===== src/rtl/multiplicand_pkg.sv =====
// Shared constants and types for the sequential shift-add multiplier blocks.
package multiplicand_pkg;

    localparam int unsigned MUL_WIDTH = 32;

    typedef logic [MUL_WIDTH-1:0] mul_operand_t;

endpackage : multiplicand_pkg


===== src/rtl/multiplicand.sv =====
// Multiplicand holding register: captures the operand on the write strobe and
// presents it unchanged to the adder for the rest of the multiply.
module multiplicand
    import multiplicand_pkg::*;
#(
    parameter int unsigned WIDTH = MUL_WIDTH
) (
    input  logic             clk,
    input  logic             reset,
    input  logic [WIDTH-1:0] Multiplicand_in,
    input  logic             wrctrl,
    output logic [WIDTH-1:0] Multiplicand_out
);

    logic [WIDTH-1:0] mcand_q;
    logic [WIDTH-1:0] mcand_d;

    always_comb begin
        mcand_d = mcand_q;
        if (wrctrl) begin
            mcand_d = Multiplicand_in;
        end
    end

    // Active-low clear overrides any write strobe arriving while it is held.
    always_ff @(posedge clk or negedge reset) begin
        if (!reset) begin
            mcand_q <= '0;
        end else begin
            mcand_q <= mcand_d;
        end
    end

    assign Multiplicand_out = mcand_q;

endmodule : multiplicand


===== config.mk =====
export PLATFORM = asap7
export DESIGN_NAME = multiplicand
export DESIGN_NICKNAME = d
export VERILOG_FILES = /design/src/rtl/multiplicand_pkg.sv /design/src/rtl/multiplicand.sv
export SDC_FILE = /design/constraint.sdc
export NUM_CORES = 1
export LEC_CHECK = 0
export BUFFER_PORTS_ARGS = -buffer_cell BUFx2_ASAP7_75t_R
export CAP_MARGIN = 40
export CORE_MARGIN = 0.75
export CORE_UTILIZATION = 50
export CORNER = BC
export CTS_CLUSTER_DIAMETER = 50
export DETAILED_ROUTE_END_ITERATION = 10
export PLACE_DENSITY = 0.82
export SLEW_MARGIN = 5
export SYNTH_ARGS = -nofsm -noshare
export SYNTH_HDL_FRONTEND = slang
export SYNTH_SLANG_ARGS = --single-unit

===== constraint.sdc =====
# times in ps, capacitances in fF
create_clock -name clk -period 185 [get_ports clk]
set_input_delay 27.75 -clock clk [delete_from_list [all_inputs] [get_ports clk]]
set_output_delay 27.75 -clock clk [all_outputs]
set_load 10 [all_outputs]

==> results of run 1 <==
power by group through the flow:
stage,Clock (mW),Combinational [mW],Sequential (mW)
after floorplan,0,0.158,0.252
after global placement,0,0.201,0.255
after detailed placement,0,0.202,0.255
after CTS,0.172,0.203,0.249
after global routing,0.181,0.219,0.250
final,0.170,0.212,0.249
synth_stat cells:
master and n:
NOR2x1_ASAP7_75t_R 32, BUFx12f_ASAP7_75t_R 4, TIEHIx1_ASAP7_75t_R 1, INVx1_ASAP7_75t_R 32, AO21x1_ASAP7_75t_R 4, DFFASRHQNx1_ASAP7_75t_R 32, BUFx3_ASAP7_75t_R 3, AO21x2_ASAP7_75t_R 28
final cells by class:
cell class                      instances  area [um^2]  share of cell area [%]
Clock buffer                            7       0.6707                   2.267
Clock inverter                          1      0.07290                  0.2464
Inverter                               32        1.400                   4.731
Multi-Input combinational cell         64        6.007                   20.31
Sequential cell                        32        12.13                   41.01
Tap cell                               46        1.341                   4.534
Tie cell                               32        1.400                   4.731
Timing Repair Buffer                   89        6.561                   22.18
timing repair:
| action | in CTS | in global routing |
|---|---|---|
| hold buffers | 3 | 19 |
| endpoints found under the hold margin | 3 | 19 |
| endpoints found under the setup margin | 0 | 0 |
path summary, 6_finish.rpt:
kind | start | endpoint | slack (ps) | cells after the start
max | Multiplicand_out[26] | Multiplicand_out[26] | 35 | 2
min | reset | Multiplicand_out[27] | 2 | 1
max reg2reg | Multiplicand_out[11] | Multiplicand_out[11] | 101 | 2
min reg2reg | Multiplicand_out[29] | Multiplicand_out[29] | 54 | 2
max in group asynchronous | reset | Multiplicand_out[21] | 158 | 1
min in group clk | Multiplicand_in[28] | Multiplicand_out[28] | 2 | 2
metrics by stage:
step           worst slack (ps)  area (um^2)  std cells  utilization, %  total power, mW
6_report                  34.77        29.58        303           74.13           0.6310
5_1_grt                   29.24        29.58        303           74.13           0.6513
4_1_cts                   33.93        28.20        284           70.66           0.6249
3_5_place_dp              63.79        27.24        273           68.25           0.4565
3_3_place_gp              64.62        27.24        273           68.25           0.4553
2_1_floorplan             81.84        22.25        167               -           0.4108
cell families after synthesis:
| group | count (synthesis) | share of synthesized area (%) |
|---|---|---|
| compound gates | 32 | 15.35 |
| buf+inv | 39 | 12.98 |
| flops | 32 | 58.06 |
| other cells | 1 | 0.2094 |
| simple gates | 32 | 13.40 |
metal layers:
layer / wire length [um] / vias to the layer above
M7: 0 / -
M3: 182 / 98
M4: 36 / 43
M5: 29 / 0
M6: 0 / 0
M1: - / 607
M2: 136 / 758
==> metrics, run 1 <==
Hold Vio Cnt, Final=0; pin count of the biggest net entering global routing=65; TritonCTS clock tree=done; Setup crit start kind=register; Peak supply drop=about 7 mV; data required time at the worst endpoint=157 ps; run status=complete, no violations; cells after synthesis=approximately 140; Netlist Area Pre-Place=about 21 um^2; placeable core region=approximately 40 um^2; clock share of power=roughly 27%; number of remaining DRC errors=0; clk buf depth=2; via/cell ratio=approximately 5.0; Filler Cells Inserted=about 240; flip-flop and latch count after synthesis=32; fin crit period=approximately 150 ps; count of TritonRoute iterations in the first routing pass=3; Worst slew margin=around two thirds; overall die width=~8.0 um; PostCTS Resize Cnt=0; CP max-delay cell=DFFASRHQNx1_ASAP7_75t_R; number of unique standard cell types used by synthesis=8; global-route M2 utilization=between 10% and 20%; buffer type at the clock tree root=BUFx2_ASAP7_75t_R; M4 capacity usage during global routing=around 3.7%; power density relative to cell area=between 20000 and 25000 mW/mm^2; net switching power=roughly 0.24 mW; data arrival time of the worst path=between 100 and 150 ps; largest delay contributor family on the critical path=flip-flops; dominant cells by area after synthesis=DFFASRHQNx1_ASAP7_75t_R (58%), AO21x2_ASAP7_75t_R (14%), NOR2x1_ASAP7_75t_R (13%), INVx1_ASAP7_75t_R (6.7%), BUFx12f_ASAP7_75t_R (5.0%); gr usage total=7.712%; total internal power=0.3874 mW; top library cells by usage in the layout, fill and taps aside=BUFx2_ASAP7_75t_R (94), DFFASRHQNx1_ASAP7_75t_R (32), TIEHIx1_ASAP7_75t_R (32), INVx1_ASAP7_75t_R (32), NOR2x1_ASAP7_75t_R (32); Worst Hold Class=in -> async; routed length per instance=1.267 um; busiest layer in global routing=M2; wire length of the first global-routing pass=around 590 um; max-cap violation count=0; highest attainable clock frequency=about 6700 MHz; fraction of M3 tracks used by global routing=between 10% and 20%; total of endpoints with negative setup slack in the final report=0; sequential share of the synthesized area=roughly three fifths; class of the most critical setup path=reg -> out; proportion of layout cells with a drive suffix above 1=roughly half; proportion of power drawn by flip-flops and latches=39.4%; vias in the first global route=1485; type of destination of the critical path=output pin; Pleak=about 12 nW; flip-flop count of the largest register after layout=32; buffers inserted during post-CTS setup optimization=0; number of buffers created by CTS=5; initial DRC count=38; half-perimeter wire length after detailed placement=269 um; Slew @ Worst Pin=106.1 ps; pins over their slew limit=0; placer's final routability congestion estimate=roughly 0.52; Clock transition at path regs=23 ps; leading cell type in the layout, fill and taps excluded=BUFx2_ASAP7_75t_R; unrepaired setup endpoints after global routing=false; Starting Density=between 50% and 60%; vias post-DR=about 1500; synthesized area per cell=between 0.15 and 0.2 um^2; number of clock sinks=32; cell taking the most area after synthesis=DFFASRHQNx1_ASAP7_75t_R; count of boundary I/O pins=between 60 and 70; final cycle utilization of the critical path=a little over 80%; combinational share of power=approximately 34%; Inserted Diodes=0; post-route setup TNS=0 ps; Fin Clk Skew=0 ps; Synth warnings=1; area of the die=63.43 um^2; largest fanout of any net on the critical path=2; depth of the CTS H-tree=2; largest stage delay on the critical path=between 40 and 50 ps; Worst-Skew Late Latency=between 30 and 40 ps; Fin Hold WS=roughly 1.9 ps; overall overflow remaining after global route=0; number of nets at the end of the flow=291; number of buffer cells added on primary ports=66; sum of routed wire length over all layers=between 300 and 400 um; area growth from synthesis to layout=41.59%; share of total power consumed by net switching=around two fifths; site row count=23; worst path cell trace=INVx1 > BUFx2; Buffers & Inverters on Critical Path=2; area share of the largest cell type after synthesis=58.06%; Antenna Violating Nets Remaining=0; die span in y=7.964 um
Note: power is estimated with default switching activity, not from simulation.
==> run 2: changes to the inputs <==
- CORE_UTILIZATION: 50 -> 44
- PLACE_DENSITY: 0.82 -> 0.77
- clock period: 185 -> 135 ps (I/O delays scaled with it)
==> run 2 against run 1 <==
Net effect:
- core utilization is 3.0 points higher
- critical path depth stayed put
- clock power is 26% higher
- global-route usage is 0.76 points higher
- register-to-register slack worse by 70 ps
- flip-flop and latch count stayed put
- routed wire length is 20% higher
- die area is 11% higher
- sequential power is 35% higher
- power is 53% higher
- clock skew stayed put
- critical endpoint is now Multiplicand_out[31]
- highest routed layer unchanged
==> metrics, run 2 (same netlist as run 1, synthesis figures left out) <==
Starting Density=45.13%; Filler Cells Inserted=~240; site row count=25; Worst R2R Setup Slack=between 30 and 40 ps; Peak supply drop=about 4.9 mV; half-perimeter wire length after detailed placement=between 200 and 300 um; overall overflow remaining after global route=0; highest attainable clock frequency=between 7000 and 8000 MHz; final cycle utilization of the critical path=~100%; share of total power consumed by net switching=between 30% and 40%; count of TritonRoute iterations in the first routing pass=3; pin count of the biggest net entering global routing=33; die span in y=8.390 um; total of endpoints with negative setup slack in the final report=0; post-route setup TNS=0 ps; Setup crit start kind=register; count of boundary I/O pins=between 60 and 70; Clock transition at path regs=~20 ps; vias in the first global route=around 1800; wire length of the first global-routing pass=about 720 um; area of the die=~70 um^2; Final Worst Setup Slack=0.06243 ps; leading cell type in the layout, fill and taps excluded=BUFx2_ASAP7_75t_R; Hold Vio Cnt, Final=0; gr usage total=around 8.5%; number of clock sinks=32; Fin Hold WS=4.592 ps; Worst Hold Class=in -> async; via/cell ratio=about 5; initial DRC count=32; number of remaining DRC errors=0; Fin Clk Skew=0 ps; number of cells on the worst reg-to-reg path=4; clk buf depth=2; detailed-routing wirelength on M2=around 150 um; power density relative to cell area=26960 mW/mm^2; pre-CTS setup slack=35.67 ps; placeable core region=around 46 um^2; Antenna Violating Nets Remaining=0; number of buffer cells added on primary ports=66; max-cap violation count=0; routed length per instance=1.308 um; run status=complete, no violations; vias post-DR=around 1700; net switching power=~0.35 mW; proportion of layout cells with a drive suffix above 1=56.15%; sum of routed wire length over all layers=~460 um; Worst slew margin=between 60% and 70%; total internal power=just over 0.6 mW; depth of the CTS H-tree=2; data arrival time of the worst path=115 ps; class of the most critical setup path=reg -> out; unrepaired setup endpoints after global routing=true; data required time at the worst endpoint=~110 ps; startpoint of the worst register-to-register path=Multiplicand_out[21]; overall die width=roughly 8.4 um; WL M3=about 240 um; Slew @ Worst Pin=between 100 and 150 ps; Inserted Diodes=0; Reg2Reg Capture Point=Multiplicand_out[21]; fin crit period=around 130 ps; proportion of power drawn by flip-flops and latches=a little over a third; top library cells by usage in the layout, fill and taps aside=BUFx2_ASAP7_75t_R (74), BUFx6f_ASAP7_75t_R (34); TritonCTS clock tree=done; type of destination of the critical path=output pin; combinational share of power=between 40% and 50%; pins over their slew limit=0; sum of internal, switching and leakage power=roughly 0.96 mW; placer's final routability congestion estimate=about 0.52; M4 WL=~43 um; flip-flop count of the largest register after layout=32; area growth from synthesis to layout=70.97%; Worst-Skew Late Latency=36 ps; Pleak=17.50 nW; number of buffers created by CTS=5; number of nets at the end of the flow=335; buffer type at the clock tree root=BUFx2_ASAP7_75t_R; clock share of power=~22%; largest fanout of any net on the critical path=2
-- run 2: layout make-up --
cell class	instances	area (um^2)	share of cell area [%]
tap	50	1.458	4.082
inverter	32	1.400	3.918
timing repair buffer	133	12.64	35.39
sequential	32	12.13	33.96
clock buffer	8	0.6853	1.918
tie	32	1.400	3.918
multi-input combinational	64	6.007	16.82
-- run 2: layer usage --
| metal | part of all wire, % | vias to the layer above | global-route usage, % |
|---|---|---|---|
| M7 | 0 | - | 0 |
| M6 | 0 | 0 | 0 |
| M5 | 6.1 | 0 | 4.359 |
| M4 | 9.4 | 44 | 3.307 |
| M3 | 53 | 104 | 18.49 |
| M2 | 32 | 902 | 15.23 |
| M1 | - | 695 | - |
-- run 2: how the worst max path moves through the flow --
stage,startpoint,to,slack (ps),depth (start not counted)
final,Multiplicand_out[31],Multiplicand_out[31],0.06,2
after global routing,Multiplicand_out[31],Multiplicand_out[31],-5,2
after CTS,Multiplicand_out[6],Multiplicand_out[6],-3,2
after detailed placement,wrctrl,Multiplicand_out[5],36,4
after global placement,wrctrl,Multiplicand_out[5],36,4
after floorplan,Multiplicand_out[0],Multiplicand_out[0],39,1
-- run 2: worst max-delay path, stage by stage (launching register included) --
cell and delay [ps]:
DFFASRHQNx1_ASAP7_75t_R 47, INVx1_ASAP7_75t_R 13, BUFx6f_ASAP7_75t_R 17
-- run 2: power groups by stage --
stage               combinational [mW]  clock, mW  sequential [mW]
floorplan                        0.217          0            0.346
global placement                 0.277          0            0.349
detailed placement               0.279          0            0.349
CTS                              0.371      0.218            0.336
global route                     0.425      0.228            0.338
finish                           0.412      0.214            0.337
-- run 2: what timing repair did --
action                                  4_1_cts  5_1_grt
endpoints found under the setup margin       32       32
setup buffers                                28        3
endpoints found under the hold margin        42        0
hold buffers                                 33        0
gates resized for setup                      44       52
-- run 2: through the flow --
stage	instances	instance area, um^2	utilization, %
finish	351	35.72	77.17
global route	351	35.72	77.17
CTS	348	33.94	73.32
detailed placement	279	27.59	59.59
global placement	279	27.59	59.59
floorplan	167	22.25	-
==> run 3: changes to the inputs <==
- CELL_PAD_IN_SITES_DETAIL_PLACEMENT: not set -> 1
- CELL_PAD_IN_SITES_GLOBAL_PLACEMENT: not set -> 1
- CORE_UTILIZATION: 44 -> 34
- PLACE_DENSITY: 0.77 -> not set
- PLACE_DENSITY_LB_ADDON: not set -> 0.1
==> run 3 against run 2 <==
Net effect:
- worst hold slack improved by 0.86 ps
- routed wire length is 9.4% higher
- sequential share of layout area is 0.33 points lower
- design area up 0.98%
- die area increased by 24%
- highest routed layer unchanged
- clock skew unchanged
- register-to-register slack worse by 4 ps
- largest cell class unchanged
- worst setup slack improved by 0.79 ps
- non-clock buffer count rose by 2
- global-route usage fell by 1.3 points
- power increased by 0.56%
- sequential power hardly changed
==> metrics, run 3 (same netlist as run 1, synthesis figures left out) <==
run status=complete, no violations; vias in the first global route=1879; placeable core region=59.19 um^2; CP max-delay cell=DFFASRHQNx1_ASAP7_75t_R; fin crit period=134.1 ps; wire length of the first global-routing pass=790 um; power density relative to cell area=between 20000 and 30000 mW/mm^2; clk buf depth=2; number of cells on the worst reg-to-reg path=4; Peak supply drop=about 5.3 mV; Clock transition at path regs=about 20 ps; initial DRC count=6; startpoint of the worst register-to-register path=Multiplicand_out[7]; Worst-Skew Late Latency=about 36 ps; data required time at the worst endpoint=about 110 ps; largest fanout of any net on the critical path=2; Slew @ Worst Pin=between 100 and 150 ps; Fin Clk Skew=0 ps; overall overflow remaining after global route=0; sum of internal, switching and leakage power=0.9683 mW; area growth from synthesis to layout=72.65%; Hold Vio Cnt, Final=0; design area=36.07 um^2; max-cap violation count=0; Worst Hold Class=in -> reg; unrepaired setup endpoints after global routing=true; die span in y=between 9 and 10 um; gr usage total=roughly 7.2%; count of TritonRoute iterations in the first routing pass=2; vias post-DR=around 1800; half-perimeter wire length after detailed placement=approximately 320 um; number of remaining DRC errors=0; Area after DPL=around 28 um^2; proportion of layout cells with a drive suffix above 1=around 56%; number of nets at the end of the flow=337; sum of routed wire length over all layers=502 um; depth of the CTS H-tree=2; via/cell ratio=4.975; class of the most critical setup path=reg -> out; number of clock sinks=32; flip-flop count of the largest register after layout=32; pins over their slew limit=0; sink of the worst hold path=Multiplicand_out[0]; final cycle utilization of the critical path=between 90% and 100%; number of buffers created by CTS=5; number of cells on the worst hold path=3; Cells after DPL=~280; final core utilization=between 60% and 70%; Reg2Reg Capture Point=Multiplicand_out[7]; routed length per instance=approximately 1.4 um; number of standard cells in the final layout excluding fillers=about 360; Antenna Violating Nets Remaining=0; post-route setup TNS=0 ps; Inserted Diodes=0; pin count of the biggest net entering global routing=35; placer's final routability congestion estimate=0.4968; leading cell type in the layout, fill and taps excluded=BUFx2_ASAP7_75t_R; buffer type at the clock tree root=BUFx2_ASAP7_75t_R; Worst R2R Setup Slack=between 20 and 30 ps; count of boundary I/O pins=67; total of endpoints with negative setup slack in the final report=0; top library cells by usage in the layout, fill and taps aside=BUFx2_ASAP7_75t_R (74), BUFx6f_ASAP7_75t_R (34), BUFx3_ASAP7_75t_R (34); site row count=28; Worst slew margin=roughly two thirds; TritonCTS clock tree=done; data arrival time of the worst path=114 ps; highest attainable clock frequency=7455 MHz; Setup crit start kind=register; number of buffer cells added on primary ports=66; area of the die=87.22 um^2; Starting Density=between 30% and 40%; largest stage delay on the critical path=around 46 ps; launch point of the worst hold path=Multiplicand_in[0]; Pleak=17.65 nW; type of destination of the critical path=output pin; worst path cell trace=INVx1 > BUFx6f; overall die width=between 9 and 10 um
run 3: cell count changes in the layout (fill, tap and decap cells not counted), sizes merged:
cell	before	now
BUF	141	143
run 3: final cells by class:
class / count / area (um^2)
timing repair buffer: 135 / 12.82
fill: 481 / 23.12
inverter: 32 / 1.400
multi-input combinational: 64 / 6.007
sequential: 32 / 12.13
tap: 56 / 1.633
tie: 32 / 1.400
clock buffer: 8 / 0.6853
run 3: how the worst max path moves through the flow:
stage | startpoint | endpoint | slack (ps) | cells past startpoint
6_report | Multiplicand_out[4] | Multiplicand_out[4] | 0.9 | 2
2_1_floorplan | Multiplicand_out[0] | Multiplicand_out[0] | 39 | 1
4_1_cts | Multiplicand_out[4] | Multiplicand_out[4] | -2 | 2
3_3_place_gp | wrctrl | Multiplicand_out[14] | 34 | 4
5_1_grt | Multiplicand_out[4] | Multiplicand_out[4] | -7 | 2
3_5_place_dp | wrctrl | Multiplicand_out[18] | 32 | 4
run 3: report_power, final:
part / switching [mW] / leakage [nW] / internal [mW]
Combinational: 0.218 / 13.5 / 0.198
Clock: 0.114 / 0.457 / 0.102
Sequential: 0.0202 / 3.71 / 0.316
Total: 0.353 / 17.6 / 0.616
run 3: worst max-delay path, delay by kind of cell, from the launching register on:
kind	cells	cell delay (ps)
buf+inv	2	30
flops	1	46
run 3: timing repair:
action                                 4_1_cts  5_1_grt
endpoints found under the hold margin       34        0
hold buffers                                33        0
setup endpoints to repair                   32       32
setup buffers                               25        9
resized for setup                           51       45
cloned                                       0        0
run 3: layer usage:
metal	global-route usage, %	vias up	wire, um
M1	-	699	-
M2	11.91	948	161
M3	16.01	94	273
M4	3.848	45	42
M5	3.194	0	25
M6	0	0	0
M7	0	-	0
run 3: metrics by stage:
step	worst slack, ps	hold WS, ps
finish	0.8565	5.447
floorplan	39.34	3.347
detailed placement	31.54	34.37
global route	-6.662	3.099
global placement	33.50	34.10
CTS	-1.895	4.388
